Note: the PDK is modified. The flow below ran on IHP SG13G2 with a modified .lib file, in which the cells' delays, pin capacitances and power were randomly rescaled. The results are therefore not those of the original IHP SG13G2. The other PDK files (.lef, .gds, wire RC) are unchanged.

==> src/rtl/cpu_pkg.sv <==
// Shared types and default sizing for the memory arbiter slice.
package cpu_pkg;

   typedef enum logic [1:0] {
      IDLE   = 2'd0,
      GNT_IF = 2'd1,
      GNT_LS = 2'd2,
      RESP   = 2'd3
   } arb_state_t;

   localparam int DEFAULT_DATA_W  = 32;
   localparam int DEFAULT_TIMEOUT = 16;

endpackage

==> src/rtl/mem_wait_timer.sv <==
// Grant wait counter: held at zero while clear is high, counts stalled cycles,
// and flags expiry once the count reaches TIMEOUT-1.
module mem_wait_timer
   import cpu_pkg::*;
#(
   parameter int TIMEOUT = DEFAULT_TIMEOUT
) (
   input  logic clk,
   input  logic rst_n,
   input  logic clear,
   input  logic advance,
   output logic expired
);

   localparam int CW = (TIMEOUT > 2) ? $clog2(TIMEOUT) : 1;
   localparam logic [CW-1:0] LAST = CW'(TIMEOUT - 1);

   logic [CW-1:0] count_reg;

   always_ff @(posedge clk) begin
      if (!rst_n) begin
         count_reg <= '0;
      end else if (clear) begin
         count_reg <= '0;
      end else if (advance && (count_reg != LAST)) begin
         count_reg <= count_reg + CW'(1);
      end
   end

   assign expired = (count_reg == LAST);

endmodule

==> src/rtl/mem_arbiter.sv <==
// Two-requester (fetch, load/store) arbiter for a single memory port with wait timeout.
// Optional macro MEM_ARB_RR_EN switches IDLE arbitration from LS-priority to round-robin.
module mem_arbiter
   import cpu_pkg::*;
#(
   parameter int DATA_W  = DEFAULT_DATA_W,
   parameter int TIMEOUT = DEFAULT_TIMEOUT
) (
   input  logic              clk,
   input  logic              rst_n,
   input  logic              if_req,
   input  logic [DATA_W-1:0] if_addr,
   output logic              if_rvalid,
   output logic              if_err,
   input  logic              ls_req,
   input  logic              ls_we,
   input  logic [DATA_W-1:0] ls_addr,
   input  logic [DATA_W-1:0] ls_wdata,
   output logic              ls_rvalid,
   output logic              ls_err,
   output logic [DATA_W-1:0] rdata,
   output logic              mem_req,
   output logic              mem_we,
   output logic [DATA_W-1:0] mem_addr,
   output logic [DATA_W-1:0] mem_wdata,
   input  logic [DATA_W-1:0] mem_rdata,
   input  logic              mem_ready
);

   arb_state_t state_reg, state_next;
   logic       owner_ls_reg;
   logic       in_gnt, expired, pick_ls, grant, done, abort;

`ifdef MEM_ARB_RR_EN
   // Set when LS won the most recent grant; the other requester wins a tie.
   logic last_ls_reg;
   assign pick_ls = ls_req && (!if_req || !last_ls_reg);
   always_ff @(posedge clk) begin
      if (!rst_n)     last_ls_reg <= 1'b0;
      else if (grant) last_ls_reg <= pick_ls;
   end
`else
   assign pick_ls = ls_req;
`endif

   assign in_gnt = (state_reg == GNT_IF) || (state_reg == GNT_LS);

   mem_wait_timer #(.TIMEOUT(TIMEOUT)) u_timer (
      .clk     (clk),
      .rst_n   (rst_n),
      .clear   (!in_gnt),
      .advance (in_gnt && !mem_ready),
      .expired (expired)
   );

   always_comb begin
      state_next = state_reg;
      grant      = 1'b0;
      done       = 1'b0;
      abort      = 1'b0;
      case (state_reg)
         IDLE: begin
            if (pick_ls) begin
               state_next = GNT_LS;
               grant      = 1'b1;
            end else if (if_req) begin
               state_next = GNT_IF;
               grant      = 1'b1;
            end
         end
         GNT_IF, GNT_LS: begin
            // A ready on the final wait cycle still completes the access.
            if (mem_ready) begin
               state_next = RESP;
               done       = 1'b1;
            end else if (expired) begin
               state_next = IDLE;
               abort      = 1'b1;
            end
         end
         RESP:    state_next = IDLE;
         default: state_next = IDLE;
      endcase
   end

   always_ff @(posedge clk) begin
      if (!rst_n) state_reg <= IDLE;
      else        state_reg <= state_next;
   end

   always_ff @(posedge clk) begin
      if (!rst_n) begin
         owner_ls_reg <= 1'b0;
         mem_req      <= 1'b0;
         mem_we       <= 1'b0;
         mem_addr     <= '0;
         mem_wdata    <= '0;
         rdata        <= '0;
         if_rvalid    <= 1'b0;
         ls_rvalid    <= 1'b0;
         if_err       <= 1'b0;
         ls_err       <= 1'b0;
      end else begin
         if_rvalid <= (state_reg == RESP) && !owner_ls_reg;
         ls_rvalid <= (state_reg == RESP) && owner_ls_reg;
         if_err    <= abort && !owner_ls_reg;
         ls_err    <= abort && owner_ls_reg;
         if (grant) begin
            owner_ls_reg <= pick_ls;
            mem_req      <= 1'b1;
            mem_we       <= pick_ls && ls_we;
            mem_addr     <= pick_ls ? ls_addr : if_addr;
            mem_wdata    <= pick_ls ? ls_wdata : '0;
         end else if (done || abort) begin
            mem_req <= 1'b0;
         end
         if (done) rdata <= mem_rdata;
      end
   end

endmodule

==> config.mk <==
export PLATFORM = ihp-sg13g2
export DESIGN_NAME = mem_arbiter
export DESIGN_NICKNAME = d
export VERILOG_FILES = /design/src/rtl/cpu_pkg.sv /design/src/rtl/mem_wait_timer.sv /design/src/rtl/mem_arbiter.sv
export SDC_FILE = /design/constraint.sdc
export NUM_CORES = 1
export LEC_CHECK = 0
export ABC_AREA = 1
export BUFFER_PORTS_ARGS = -buffer_cell sg13g2_buf_2
export CAP_MARGIN = 20
export CORE_ASPECT_RATIO = 1.1
export CORE_MARGIN = 17
export CORE_UTILIZATION = 41
export DETAILED_ROUTE_END_ITERATION = 16
export GPL_TIMING_DRIVEN = 0
export LIB_FILES = /design/modified/sg13g2_stdcell_typ_1p20V_25C.lib
export PLACE_DENSITY = 0.73
export SLEW_MARGIN = 20
export SYNTH_ARGS = -nofsm -noshare
export SYNTH_HDL_FRONTEND = slang
export SYNTH_SLANG_ARGS = --single-unit
==> constraint.sdc <==
create_clock -name clk -period 1.7 [get_ports clk]
set_input_delay 0.34 -clock clk [delete_from_list [all_inputs] [get_ports clk]]
set_output_delay 0.34 -clock clk [all_outputs]
set_load 0.005 [all_outputs]
==> ihp-sg13g2_excerpts/config.mk <==
# Excerpt of ihp-sg13g2/config.mk
# The design's config.mk overrides what is set with ?=.
export DONT_USE_CELLS += \
sg13g2_lgcp_1 \
sg13g2_sighold \
sg13g2_slgcp_1 \
sg13g2_dfrbp_2
export IO_PLACER_V ?= Metal2
export IO_PLACER_H ?= Metal3
export CORE_MARGIN ?= 17.5
export PLACE_DENSITY ?= 0.65
export MIN_ROUTING_LAYER    ?= Metal2
export MAX_ROUTING_LAYER    ?= Metal5
==> ihp-sg13g2_excerpts/tech.lef <==
# Excerpt of ihp-sg13g2/lef/sg13g2_tech.lef
LAYER Metal2
  TYPE ROUTING ;
  DIRECTION VERTICAL ;
  PITCH 0.48 ;
  WIDTH 0.20 ;
END Metal2
LAYER Metal3
  TYPE ROUTING ;
  DIRECTION HORIZONTAL ;
  PITCH 0.42 ;
  WIDTH 0.20 ;
END Metal3
LAYER Metal4
  TYPE ROUTING ;
  DIRECTION VERTICAL ;
  PITCH 0.48 ;
  WIDTH 0.20 ;
END Metal4
LAYER Metal5
  TYPE ROUTING ;
  DIRECTION HORIZONTAL ;
  PITCH 0.42 ;
  WIDTH 0.20 ;
END Metal5
# Excerpt of ihp-sg13g2/lef/sg13g2_stdcell.lef
SITE CoreSite
  CLASS CORE ;
  SIZE 0.48 BY 3.78 ;
END CoreSite
==> ihp-sg13g2_excerpts/setRC.tcl <==
# Excerpt of ihp-sg13g2/setRC.tcl
# kohm/um and pF/um, for estimates until the routed wires are extracted.
set_layer_rc -layer Metal2 -resistance 2.53519E-03 -capacitance 1.69121E-04
set_layer_rc -layer Metal3 -resistance 1.54329E-03 -capacitance 1.82832E-04
set_layer_rc -layer Metal4 -resistance 6.31424E-04 -capacitance 1.66454E-04
set_layer_rc -layer Metal5 -resistance 6.84051E-04 -capacitance 8.57431E-05
set_wire_rc -signal -resistance 2.07259E-03 -capacitance 1.73072E-04
set_wire_rc -clock -resistance 2.48603E-03 -capacitance 1.44812E-04
==> ihp-sg13g2_excerpts/modified/cells.lib <==
/* modified .lib: these are not the original PDK's values */
/* An excerpt, not the whole library; the values are the modified ones that the flow read. It holds,
   for a selection of cell families, the type with the most instances after synthesis (run 1). It
   also covers part of the worst setup path after layout (run 1). Some of that path's arcs have
   their delay table, with only the index points near the path's slews and loads. Of an arc's
   conditions, only those that set its delay on the path are kept. Further tables are examples, with
   their first few index points only. Other cells, attributes and tables are omitted. */
/* /design/modified/sg13g2_stdcell_typ_1p20V_25C.lib (modified) */
library (sg13g2_stdcell_typ_1p20V_25C) {
  delay_model : table_lookup;
  capacitive_load_unit (1,pf);
  leakage_power_unit : "1pW";
  time_unit : "1ns";
  voltage_unit : "1V";
  nom_voltage : 1.2;
  power_lut_template (POWER_7x7ds1) {
    variable_1 : input_transition_time;
    variable_2 : total_output_net_capacitance;
  }
  lu_table_template (TIMING_DELAY_7x7ds1) {
    variable_1 : input_net_transition;
    variable_2 : total_output_net_capacitance;
  }
  power_lut_template (passive_POWER_7x1ds1) {
    variable_1 : input_transition_time;
  }
  cell (sg13g2_a21oi_1) {
    area : 9.072;
    cell_leakage_power : 176.295;
    pin (Y) {
      direction : "output";
      function : "!((A1*A2)+B1)";
      max_capacitance : 0.3;
      timing () {
        related_pin : "B1";
        timing_sense : negative_unate;
        timing_type : combinational;
        when : "(A1 * !A2)";
        cell_rise (TIMING_DELAY_7x7ds1) {
          index_1 ("0.0186, 0.0966, 0.174");
          index_2 ("0.001, 0.0234, 0.039");
          values ( \
            "0.0433668, 0.174324, 0.263091", \
            "0.0700447, 0.208857, 0.297866", \
            "0.0863015, 0.241789, 0.331726" \
          );
        }
      }
      internal_power () {
        related_pin : "B1";
        rise_power (POWER_7x7ds1) {
          index_1 ("0.0186, 0.0966, 0.174");
          index_2 ("0.001, 0.0234, 0.039");
          values ( \
            "0.00227092, 0.00272402, 0.00268222", \
            "0.00221073, 0.00247201, 0.00252065", \
            "0.00236667, 0.00239449, 0.00245475" \
          );
        }
      }
    }
    pin (A1) {
      direction : "input";
      capacitance : 0.00349615;
    }
    pin (A2) {
      direction : "input";
      capacitance : 0.00353741;
    }
    pin (B1) {
      direction : "input";
      capacitance : 0.00333882;
    }
  }
  cell (sg13g2_buf_1) {
    area : 7.2576;
    cell_leakage_power : 132.38;
    pin (X) {
      direction : "output";
      function : "A";
      max_capacitance : 0.3;
      timing () {
        related_pin : "A";
        timing_sense : positive_unate;
        timing_type : combinational;
        cell_fall (TIMING_DELAY_7x7ds1) {
          index_1 ("0.0186, 0.0966");
          index_2 ("0.039, 0.0648");
          values ( \
            "0.127069, 0.17815", \
            "0.157606, 0.208727" \
          );
        }
      }
    }
    pin (A) {
      direction : "input";
      capacitance : 0.00201442;
    }
  }
  cell (sg13g2_dfrbpq_1) {
    area : 48.9888;
    cell_leakage_power : 515.621;
    pin (Q) {
      direction : "output";
      function : "IQ";
      max_capacitance : 0.3;
      timing () {
        related_pin : "CLK";
        timing_sense : non_unate;
        timing_type : rising_edge;
        cell_fall (TIMING_DELAY_7x7ds1) {
          index_1 ("0.0186, 0.0966, 0.174");
          index_2 ("0.001, 0.0234");
          values ( \
            "0.140399, 0.190297", \
            "0.174624, 0.224636", \
            "0.197631, 0.247617" \
          );
        }
      }
    }
    pin (CLK) {
      direction : "input";
      capacitance : 0.00310204;
      internal_power () {
        rise_power (passive_POWER_7x1ds1) {
          index_1 ("0.0186, 0.0966, 0.174");
          values ( \
            "0.00972118, 0.00938124, 0.00940447" \
          );
        }
      }
    }
    pin (D) {
      direction : "input";
      capacitance : 0.00158997;
    }
    pin (RESET_B) {
      direction : "input";
      capacitance : 0.00569706;
    }
    ff (IQ,IQN) {
      clear : "RESET_B'";
      clocked_on : "CLK";
      next_state : "D";
    }
  }
  cell (sg13g2_inv_1) {
    area : 5.4432;
    cell_leakage_power : 107.105;
    pin (Y) {
      direction : "output";
      function : "!(A)";
      max_capacitance : 0.3;
    }
    pin (A) {
      direction : "input";
      capacitance : 0.00275275;
    }
  }
  cell (sg13g2_inv_8) {
    area : 18.144;
    pin (Y) {
      direction : "output";
      function : "!(A)";
      max_capacitance : 2.4;
      timing () {
        related_pin : "A";
        timing_sense : negative_unate;
        timing_type : combinational;
        cell_rise (TIMING_DELAY_7x7ds1) {
          index_1 ("0.0966, 0.174, 0.3294");
          index_2 ("0.001, 0.1872");
          values ( \
            "0.0276456, 0.116854", \
            "0.033675, 0.14781", \
            "0.040599, 0.195418" \
          );
        }
      }
    }
    pin (A) {
      direction : "input";
      capacitance : 0.0215527;
    }
  }
  cell (sg13g2_nand2_1) {
    area : 7.2576;
    cell_leakage_power : 137.305;
    pin (Y) {
      direction : "output";
      function : "!(A*B)";
      max_capacitance : 0.3;
      timing () {
        related_pin : "A";
        timing_sense : negative_unate;
        timing_type : combinational;
        cell_rise (TIMING_DELAY_7x7ds1) {
          index_1 ("0.0186, 0.0966, 0.174");
          index_2 ("0.001, 0.0234");
          values ( \
            "0.0220365, 0.0842545", \
            "0.0423944, 0.125628", \
            "0.0525539, 0.158409" \
          );
        }
      }
    }
    pin (A) {
      direction : "input";
      capacitance : 0.00265506;
    }
    pin (B) {
      direction : "input";
      capacitance : 0.00273987;
    }
  }
  cell (sg13g2_nor2_1) {
    area : 7.2576;
    cell_leakage_power : 124.385;
    pin (Y) {
      direction : "output";
      function : "!(A+B)";
      max_capacitance : 0.3;
    }
    pin (A) {
      direction : "input";
      capacitance : 0.0026758;
    }
    pin (B) {
      direction : "input";
      capacitance : 0.00256877;
    }
  }
  cell (sg13g2_nor2_2) {
    area : 10.8864;
    pin (Y) {
      direction : "output";
      function : "!(A+B)";
      max_capacitance : 0.3;
      timing () {
        related_pin : "A";
        timing_sense : negative_unate;
        timing_type : combinational;
        cell_rise (TIMING_DELAY_7x7ds1) {
          index_1 ("0.0186, 0.0966");
          index_2 ("0.001, 0.0234");
          values ( \
            "0.0393946, 0.106203", \
            "0.0627281, 0.136898" \
          );
        }
      }
    }
    pin (A) {
      direction : "input";
      capacitance : 0.00510692;
    }
    pin (B) {
      direction : "input";
      capacitance : 0.0049318;
    }
  }
  cell (sg13g2_o21ai_1) {
    area : 9.072;
    cell_leakage_power : 98.7792;
    pin (Y) {
      direction : "output";
      function : "!((A1+A2)*B1)";
      max_capacitance : 0.3;
      timing () {
        related_pin : "A2";
        timing_sense : negative_unate;
        timing_type : combinational;
        cell_fall (TIMING_DELAY_7x7ds1) {
          index_1 ("0.0966, 0.174");
          index_2 ("0.001, 0.0234");
          values ( \
            "0.0475499, 0.128243", \
            "0.0572062, 0.150216" \
          );
        }
      }
      internal_power () {
        related_pin : "B1";
        rise_power (POWER_7x7ds1) {
          index_1 ("0.0186, 0.0966, 0.174");
          index_2 ("0.001, 0.0234, 0.039");
          values ( \
            "0.00153626, 0.00200214, 0.00199522", \
            "0.00139714, 0.00178803, 0.00182338", \
            "0.00153165, 0.00165681, 0.0017805" \
          );
        }
      }
    }
    pin (A1) {
      direction : "input";
      capacitance : 0.00316926;
    }
    pin (A2) {
      direction : "input";
      capacitance : 0.00314016;
    }
    pin (B1) {
      direction : "input";
      capacitance : 0.00301705;
    }
  }
  cell (sg13g2_tiehi) {
    area : 7.2576;
    cell_leakage_power : 81.8732;
    pin (L_HI) {
      direction : "output";
      function : "1";
    }
  }
}
(results with the modified .lib)
== Cells and area after synthesis (run 1), for the excerpt's cell types ==
Instances and area
  dfrbpq_1: count 109, area of all instances 5339.8 um^2
  a21oi_1: count 97, area of all instances 880.0 um^2
  o21ai_1: count 71, area of all instances 644.1 um^2
  inv_1: count 45, area of all instances 244.9 um^2
  nor2_1: count 40, area of all instances 290.3 um^2
  buf_1: count 15, area of all instances 108.9 um^2
  nand2_1: count 15, area of all instances 108.9 um^2
  nor2_2: count 3, area of all instances 32.7 um^2
  inv_8: count 1, area of all instances 18.1 um^2
  tiehi: count 1, area of all instances 7.3 um^2
  types not in the excerpt (11): count 104, area of all instances 1161.8 um^2
  all cells: count 501, area of all instances 8836.7 um^2

== Cell delays on the worst setup path of the routed design (run 1) ==
With extracted wires. A load is pins plus wire; the timer also models wire resistance, so a delay can differ from the table's value at that load.
Launch
  kind: flip-flop to flip-flop
  launch clock arrival: 0.2392 ns
Arc by arc
  dfrbpq_1: timing arc CLK->Q, transitions rise->fall, wire delay to the input 0.0000 ns, slew at the input 0.0246 ns, fanout 3, load capacitance 0.0156 pF, arc delay 0.1755 ns, arrival at the output 0.4148 ns
  nor2_2: timing arc A->Y, transitions fall->rise, wire delay to the input 0.0001 ns, slew at the input 0.0509 ns, fanout 4, load capacitance 0.0214 pF, arc delay 0.1126 ns, arrival at the output 0.5275 ns
  o21ai_1: timing arc B1->Y, transitions rise->fall, wire delay to the input 0.0002 ns, slew at the input 0.1060 ns, fanout 1, load capacitance 0.0050 pF, arc delay 0.0558 ns, arrival at the output 0.5835 ns
  buf_4: timing arc A->X, transitions fall->fall, wire delay to the input 0.0000 ns, slew at the input 0.0413 ns, fanout 2, load capacitance 0.0113 pF, arc delay 0.0716 ns, arrival at the output 0.6552 ns
  buf_1: timing arc A->X, transitions fall->fall, wire delay to the input 0.0001 ns, slew at the input 0.0216 ns, fanout 8, load capacitance 0.0574 pF, arc delay 0.1642 ns, arrival at the output 0.8194 ns
  inv_8: timing arc A->Y, transitions fall->rise, wire delay to the input 0.0003 ns, slew at the input 0.1614 ns, fanout 3, load capacitance 0.0143 pF, arc delay 0.0405 ns, arrival at the output 0.8602 ns
  buf_1: timing arc A->X, transitions rise->rise, wire delay to the input 0.0002 ns, slew at the input 0.0341 ns, fanout 8, load capacitance 0.0582 pF, arc delay 0.1936 ns, arrival at the output 1.0539 ns
  buf_8: timing arc A->X, transitions rise->rise, wire delay to the input 0.0026 ns, slew at the input 0.2147 ns, fanout 3, load capacitance 0.0137 pF, arc delay 0.1182 ns, arrival at the output 1.1747 ns
  buf_1: timing arc A->X, transitions rise->rise, wire delay to the input 0.0001 ns, slew at the input 0.0267 ns, fanout 8, load capacitance 0.0443 pF, arc delay 0.1574 ns, arrival at the output 1.3322 ns
  o21ai_1: timing arc A2->Y, transitions rise->fall, wire delay to the input 0.0003 ns, slew at the input 0.1648 ns, fanout 1, load capacitance 0.0043 pF, arc delay 0.0696 ns, arrival at the output 1.4021 ns
  a21oi_1: timing arc B1->Y, transitions fall->rise, wire delay to the input 0.0000 ns, slew at the input 0.0457 ns, fanout 1, load capacitance 0.0050 pF, arc delay 0.0764 ns, arrival at the output 1.4786 ns
End of the path
  data arrival time: 1.4786 ns
  required time: 1.8244 ns
  slack: 0.3457 ns

(results with the modified .lib)
==> results.md, run 1 <==
- The combinational share of power is between 20 and 25%.
- The Metal4 routed wirelength is around 240 um.
- The routed design could run at a clock period as short as 1.354 ns.
- After clock tree synthesis, the clock-pin slew on the worst setup and hold paths is 0.03 ns.
- In this run the standard cell core region covers 21120 um2.
- From bottom edge to top edge, the die measures 188.0 um.
- In this run the horizontal extent of the chip is 174.0 um.
- In the final layout, the registers with the most flip-flops are mem_addr x32, mem_wdata x32, rdata x32.
- During placement, the flow inserted port buffers numbering about 230.
- Sorting the synthesized cells by how often they occur yields 109 x dfrbpq_1, 97 x a21oi_1, 71 x o21ai_1.
- Among all stages on the critical path, the largest delay is contributed by buf_1.
- The post-route worst hold slack is 0.2589 ns.
- The cell area that synthesis handed to floorplanning was 8838 um2.
- The cell count after synthesis is about 500.
- The total overflow left after global routing is 0.
- The die area is 32710 um2.
- The count of antenna diodes in the layout is 0.
- The number of rows in the core area is 40.
- Across the run, the number of max-cap violations was 0.
- The vias after detailed routing is about 4500.
- The signal on the critical path passes through nor2_2 > o21ai_1 > buf_4 > buf_1 > inv_8 > buf_1 > buf_8 > buf_1 > o21ai_1 > a21oi_1.
- The flop and latch count out of synthesis is about 110.
- The proportion of netlist area held by the largest area contributor is 60.43%.
- The max-slew violation total from the final report is 0.
- The checks that failed: max-fanout violations.
- The number of max-fanout violations in the final report came to 1.
- Setup repair after global routing left no endpoint under its margin.
- The primary flip-flop cell chosen by synthesis mapping is dfrbpq_1.
- The total routed wirelength is about 22000 um.
- Yosys attributes the largest share of cell area to dfrbpq_1 60%, a21oi_1 10%, o21ai_1 7.3%.
- The final estimated routing congestion in global placement is 0.5928.
- Of the total power, the clock network draws 34.7%.
- The net switching component of the power is approximately 0.0018 W.
- The well tap count is 0.
- The total track usage is roughly 8.9%.
- The critical path arrival is 1.48 ns.
- The detailed-routing wirelength on Metal2 is between 10000 and 15000 um.
- The largest area contributor in the synthesized netlist is dfrbpq_1.
- By instance count, the leading cell after synthesis is dfrbpq_1.
- The proportion of synthesized chip area in sequential cells is 60.43%.
- Cells with a size suffix above 1 make up a little under a third of the layout.
- The post-CTS setup repair buffer count is 0.
- The class of the tightest hold or removal check is reg2reg.
- Cell internal power was estimated by the tool at 0.007301 W.
- In this run the clock root is driven by a buf_8.
- The routed design uses approximately 9600 um of Metal3 wire.
- The headroom to the max-slew limit is around nine tenths.
- In the routed design, unresolved DRC markers number 0.
- The area growth from synthesis to layout is 45.06%.
- The portion of total power attributed to sequential cells is 42.3%.
- For this design the ratio of total power to cell area is 710.4 nW/um2.
- For the pin with the worst max-slew slack, the measured transition is roughly 0.22 ns.
- Summed over all cells, the static leakage comes to 805.0 nW.
- The final hold violation count is 0.
- After detailed routing, the average wire length per cell comes to 23.98 um.
- The type of element capturing the critical path is a flip-flop.
- The net count of the finished layout is approximately 1000.
- The estimated wirelength of the detail-placed design is 17990 um.
- In this run the remaining antenna-violating nets after routing total 0.
- The number of top-level pins is 236.
- Setup violations remaining at the end of the flow were counted as 0.
- The highest cell delay on the worst timing path is around 0.19 ns.
- The setup TNS after final layout is 0 ns.
- Together, buffers and inverters on the worst path number 6.
- The flow ran to the end, but the final reports show violations.
- The distinct cell type count after synthesis is 21.
- The maximum count of clock buffers along a single path is 2.
- The most frequent cell on the critical path is buf_1.
- On the critical path the largest part of the delay comes from buffers and inverters.
- The number of antenna violations at the first check in global routing was 0.
- After synthesis, the mean cell area works out to 17.64 um2.
- Clock tree synthesis found a total of 109 sinks.
- The classification of the worst setup path is reg2reg.
- The data required time at the worst endpoint is about 1.8 ns.
- The final-layout fill cell count is 1153.
- The via count of the first global-routing pass is 4840.
- The largest net degree at the start of global routing is 17.
- The peak fanout along the critical path is 8.
- For this configuration, the core starts out at a cell density of between 40% and 50%.
- The count of routing violations after the opening detailed-route iteration is 218.
- The number of warnings printed during yosys synthesis is 1.
- The highest attainable clock frequency is 0.7384 GHz.
- The final clock skew is 0.005497 ns.
- The routed via count divided by cell count is 4.961.
- Dividing the final minimum period by the clock period gives 79.66%.
- The first global-routing pass estimated about 33000 um of wire.
- The worst setup path is launched from a flip-flop.
- The iteration count of the initial detailed-routing pass is 4.
- The CTS buffer count is 17.
- The number of hold buffers added after CTS is 0.
- The switching share of total power is 19.83%.
- The clock latency of the later-clocked register in the worst-skew pair is ~0.24 ns.
- Across the VDD grid, the largest voltage drop is 16.18 mV.
- The maximum level of the CTS H-tree is 4.
- The number of instances resized during post-cts repair is 0.
- TritonCTS built the clock tree.
[cell type report]
class | instances | area (um2) | share of cell area, %
Sequential cell | 109 | 5340 | 41.65
Timing Repair Buffer | 273 | 2406 | 18.77
Buffer | 38 | 457.2 | 3.566
Tie cell | 109 | 791.1 | 6.170
Multi-Input combinational cell | 306 | 2763 | 21.55
Clock buffer | 20 | 792.9 | 6.185
Inverter | 47 | 270.3 | 2.109
[cells by family (layout without fill, tap and decap cells)]
logic type	after synthesis	count (layout)	share of synthesized area (%)
AOI/OAI and AO/OA	201	201	21.30
buffers and inverters	85	378	8.234
DFF	109	109	60.43
other	1	109	0.08213
and+or+nand+nor	105	105	9.958
[cell usage in the layout, fill, tap and decap left out, types with 33 or more instances in the layout]
cell / count
nor2_1: 40
a21oi_1: 97
o21ai_1: 71
a22oi_1: 33
tiehi: 109
inv_1: 45
dfrbpq_1: 109
buf_1: 54
buf_2: 243
nor2b_1: 35
[power groups by stage]
stage	registers [W]	logic (W)	clock network, W
floorplan	0.00387	0.00103	0
global placement	0.00386	0.00197	0
detailed placement	0.00388	0.00211	0
CTS	0.00386	0.00212	0.00321
global route	0.00389	0.00229	0.00329
finish	0.00385	0.00210	0.00316
[path summary, 6_finish.rpt]
path / slack [ns] / from / to / cells after the start
setup / recovery: 0.35 / state_reg[1] / mem_addr[10] / 10
hold / removal: 0.26 / rdata[1] / rdata[1] / 2
setup reg to reg: 0.35 / state_reg[1] / mem_addr[10] / 10
hold reg to reg: 0.26 / rdata[1] / rdata[1] / 2
[metrics by stage]
| step | total power [W] | cells | util [%] | instance area (um2) | setup WS (ns) |
|---|---|---|---|---|---|
| after global routing | 0.009476 | 902 | 60.70 | 12820 | 0.1872 |
| after floorplan | 0.004896 | 609 | - | 9622 | 0.8466 |
| after CTS | 0.009183 | 902 | 60.70 | 12820 | 0.3396 |
| after global placement | 0.005831 | 843 | 55.61 | 11740 | 0.6279 |
| after detailed placement | 0.005989 | 882 | 56.95 | 12030 | 0.1870 |
| final | 0.009108 | 902 | 60.70 | 12820 | 0.3457 |
[routing by layer]
metal / GRT usage, % / part of all wire, % / vias to the layer above
Metal5: 0 / 0 / -
Metal4: 0 / 1.1 / 0
Metal3: 14.23 / 44 / 40
Metal2: 22.13 / 55 / 1956
Metal1: - / - / 2479
[worst register-to-register path, delay by kind of cell, from the launching register on]
kind / cells / stage delay [ns]
buffers and inverters: 6 / 0.74
AND/OR/NAND/NOR: 1 / 0.11
flip-flops: 1 / 0.18
AO/OA/AOI/OAI: 3 / 0.21
Power figures use the tool's default switching activity.
==> inputs of run 2 (changes only) <==
--- a/config.mk
+++ b/config.mk
@@ -5,7 +5,7 @@
 export SDC_FILE = /design/constraint.sdc
 export NUM_CORES = 1
 export LEC_CHECK = 0
-export ABC_AREA = 1
+export ABC_AREA = 0
 export BUFFER_PORTS_ARGS = -buffer_cell sg13g2_buf_2
 export CAP_MARGIN = 20
 export CORE_ASPECT_RATIO = 1.1
@@ -14,7 +14,7 @@
 export DETAILED_ROUTE_END_ITERATION = 16
 export GPL_TIMING_DRIVEN = 0
 export LIB_FILES = /design/modified/sg13g2_stdcell_typ_1p20V_25C.lib
-export PLACE_DENSITY = 0.73
+export PLACE_DENSITY = 0.74
 export SLEW_MARGIN = 20
 export SYNTH_ARGS = -nofsm -noshare
 export SYNTH_HDL_FRONTEND = slang
==> constraint.sdc (replaced) <==
create_clock -name clk -period 1.2 [get_ports clk]
set_input_delay 0.24 -clock clk [delete_from_list [all_inputs] [get_ports clk]]
set_output_delay 0.24 -clock clk [all_outputs]
set_load 0.005 [all_outputs]
(results with the modified .lib)
==> results.md, run 2 <==
- The highest cell delay on the worst timing path is 0.18 ns (was 0.19 ns).
- The CTS buffer count is 17 (unchanged).
- The leading cell type in the layout, fill and taps excluded is buf_2 (unchanged).
- The placeable core region is 23170 um2 (was 21120 um2).
- The largest net degree at the start of global routing is 17 (unchanged).
- The number of rows in the core area is 42 (was 40).
- Most instantiated cells after synthesis: 109 x dfrbpq_1, 78 x a21oi_1, 71 x o21ai_1 (was 109 x dfrbpq_1, 97 x a21oi_1, 71 x o21ai_1).
- The well tap count was 0 (unchanged).
- The area used by sequential logic in the layout is 5340 um2 (unchanged).
- The count of antenna diodes in the layout is 0 (unchanged).
- The post-layout minimum cycle time was 1.129 ns (was 1.354 ns).
- The final global-route overflow total was 0 (unchanged).
- The count of routing violations after the opening detailed-route iteration was 254 (was 218).
- The estimated wirelength of the detail-placed design was 21000 um (was 17990 um).
- The primary flip-flop cell chosen by synthesis mapping is dfrbpq_1 (unchanged).
- Commonest non-fill, non-tap cells in the layout: 268 x buf_2, 109 x dfrbpq_1, 109 x tiehi (was 243 x buf_2, 109 x dfrbpq_1, 109 x tiehi).
- The total track usage is 9.535% (was 8.863%).
- The max-slew violation total from the final report is 0 (unchanged).
- The number of sinks handled by clock tree synthesis was 109 (unchanged).
- The share of final-layout standard cells stronger than drive strength 1 is 31.33% (was 31.82%).
- The proportion of netlist area held by the largest area contributor was 55.21% (was 60.43%).
- The proportion of synthesized chip area in sequential cells is 55.21% (was 60.43%).
- The maximum level of the CTS H-tree is 4 (unchanged).
- The Metal4 routed wirelength came to 294 um (was 236 um).
- The overall die height is 195.1 um (was 188.0 um).
- The number of warnings printed during yosys synthesis is 1 (unchanged).
- Biggest regs: mem_addr x32, mem_wdata x32, rdata x32 (unchanged).
- The cell with the most instances after synthesis is dfrbpq_1 (unchanged).
- The netlist area before placement is 9673 um2 (was 8838 um2).
- The type of element capturing the critical path is a flip-flop (unchanged).
- The power consumption is 0.01112 W (was 0.009108 W).
- The final hold violation count is 0 (unchanged).
- Violated checks: max-fanout violations (unchanged).
- The final setup violation count was 0 (unchanged).
- The final clock skew was 0.002790 ns (was 0.005497 ns).
- The average wire per standard cell is 26.10 um (was 23.98 um).
- The die area was 35200 um2 (was 32710 um2).
- The total routed wirelength is 25160 um (was 21630 um).
- The average footprint of a synthesized cell is 17.68 um2 (was 17.64 um2).
- The clock transition time at the flip-flop clock pins of the worst setup and hold paths came to 0.03 ns (about the same).
- The slowest cell on the critical path was xor2_1 (was buf_1).
- The top cell family by delay on the critical path is buffers and inverters (unchanged).
- The maximum count of clock buffers along a single path is 2 (unchanged).
- Worst path cell trace: buf_8 > xor2_1 > buf_8 > buf_2 > buf_8 > buf_2 > nand3_1 > a21oi_1 (was nor2_2 > o21ai_1 > buf_4 > buf_1 > inv_8 > buf_1 > buf_8 > buf_1 > o21ai_1 > a21oi_1).
- The area added between synthesis and finish is 42.51% (was 45.06%).
- The path depth of the worst reg2reg path is 8 (was 10).
- The total of max-cap violations came to 0 (unchanged).
- The final-stage net count was 1097 (was 1035).
- The static power due to leakage came to 899.6 nW (was 805.0 nW).
- The total power per unit cell area is 806.8 nW/um2 (was 710.4 nW/um2).
- The floorplan die width was 180.4 um (was 174.0 um).
- The transition time of the tightest slew-check pin is 0.2134 ns (was 0.2166 ns).
- The routed via count divided by cell count is 5.302 (was 4.961).
- Leading cell types by total area after synthesis: dfrbpq_1 55%, a21oi_1 7.3%, o21ai_1 6.7% (was dfrbpq_1 60%, a21oi_1 10%, o21ai_1 7.3%).
- The critical path arrival is 1.25 ns (was 1.48 ns).
- The clock latency of the later-clocked register in the worst-skew pair came to 0.24 ns (about the same).
- The largest area contributor in the synthesized netlist is dfrbpq_1 (unchanged).
- The peak fanout along the critical path is 8 (unchanged).
- The highest attainable clock frequency is 0.8859 GHz (was 0.7384 GHz).
- The buffers plus inverters on the worst setup path is 5 (was 6).
- The multi-input combinational cell area is 3505 um2 (was 2763 um2).
- The capture endpoint of the worst hold path was mem_wdata[8] (was rdata[1]).
- The highest metal layer used by the detailed router is Metal5 (was Metal4).
- The clock tree from TritonCTS is done (unchanged).
- The classification of the worst setup path is reg2reg (unchanged).
- The area of placed instances was 12970 um2 (was 12030 um2).
- The cell count after synthesis is 547 (was 501).
- The library cell used as clock root buffer is buf_8 (unchanged).
- The iteration count of the initial detailed-routing pass is 4 (unchanged).
- The via count of the first global-routing pass came to 5527 (was 4840).
- The final-layout fill cell count was 1283 (was 1153).
- The share of the cycle needed by the critical path after routing was 94.06% (was 79.66%).
- The number of design rule violations left after detail routing is 0 (unchanged).
- The source of the worst register-to-register timing path is state_reg[1] (unchanged).
- The final core area utilization was 59.50% (was 60.70%).
- The number of top-level pins is 236 (unchanged).
- The worst ir drop on vdd is 6.678 mV (was 16.18 mV).
- The critical path startpoint category is a flip-flop (unchanged).
- Outcome: finished, violations left (unchanged).
- The number of buffers added on ports came to 233 (was 234).
- The class of the tightest hold or removal check is in2reg (was reg2reg).
- The number of antenna-violating nets in the routed design was 0 (unchanged).
- The final design area excluding fillers is 13780 um2 (was 12820 um2).
- The vias after detailed routing is 5111 (was 4475).
- The number of max-fanout violations in the final report was 1 (unchanged).
- The number of antenna violations at the first check in global routing is 0 (unchanged).
- The final estimated routing congestion in global placement is 0.5799 (was 0.5928).
- The detailed-routing wirelength on Metal2 is 13930 um (was 11790 um).
- The critical register-to-register path endpoint is rdata[16] (was mem_addr[10]).
- The most frequent cell on the critical path was buf_8 (was buf_1).
- The number of stages on the worst hold path is 3 (was 2).
- The flop and latch count out of synthesis was 109 (unchanged).
- The distinct cell type count after synthesis is 27 (was 21).
- The register-to-register setup slack is 0.07 ns (was 0.35 ns).
- The headroom to the max-slew limit is 91.49% (was 91.36%).
- The launch point of the worst hold path is ls_wdata[8] (was rdata[1]).
- The data required time at the worst endpoint came to 1.32 ns (was 1.82 ns).
- The routed length on Metal3 is 10930 um (was 9600 um).
- The starting density of the core is 41.75% (was 41.85%).
- The first-pass GRT wire length was 38560 um (was 33000 um).
## run 2: cells by family after synthesis
logic type | Yosys count | synth area share, %
AOI/OAI and AO/OA | 152 | 14.43
xor gates and xnor gates | 2 | 0.3001
buffers and inverters | 91 | 8.479
DFF | 109 | 55.21
muxes | 33 | 6.190
other | 1 | 0.07503
and+or+nand+nor | 159 | 15.33
## run 2: what timing repair did
item / CTS / global route
setup endpoints to repair: 22 / 28
gates cloned: 0 / 0
setup buffers: 0 / 1
hold buffers: 0 / 0
pin swaps: 0 / 1
resized for setup: 2 / 6
## run 2: where the power goes
part	total, W	switching (W)	internal [W]
sequential	0.00480	0.0000992	0.00470
clock	0.00448	0.00104	0.00344
combinational	0.00184	0.000776	0.00107
total	0.0111	0.00191	0.00921
## run 2: layout make-up
cell class	instances	area share [%]
Buffer	62	4.765
Clock buffer	20	5.752
Inverter	29	1.185
Multi-Input combinational cell	346	25.43
Sequential cell	109	38.74
Tie cell	109	5.739
Timing Repair Buffer	289	18.39
## run 2: tightest hold or removal path: stages
cell,delay (ns)
buf_2,0.05
nand4_1,0.04
o21ai_1,0.03
## run 2: through the flow
step / instances / TNS (ns) / hold WS [ns] / setup WS, ns
floorplan: 655 / 0 / 0.2454 / 0.3335
global placement: 888 / 0 / 0.2504 / 0.1620
detailed placement: 943 / -0.5570 / 0.2504 / -0.04811
CTS: 963 / 0 / 0.1260 / 0.008991
global route: 964 / -0.009351 / 0.1233 / -0.006726
finish: 964 / 0 / 0.1492 / 0.07124
## run 2: worst max path at each step
stage,slack (ns),endpoint,cells past startpoint,startpoint
after CTS,0.009,rdata[4],8,state_reg[1]
after detailed placement,-0.05,rdata[4],8,state_reg[1]
final,0.07,rdata[16],8,state_reg[1]
after floorplan,0.33,u_timer.count_reg[1],4,state_reg[1]
after global routing,-0.007,rdata[9],8,state_reg[1]
after global placement,0.16,rdata[27],5,rst_n
## run 2: metal layers
metal	up-vias	global-route usage [%]
Metal1	2762	-
Metal2	2291	24.33
Metal3	56	14.92
Metal4	2	0
Metal5	-	0
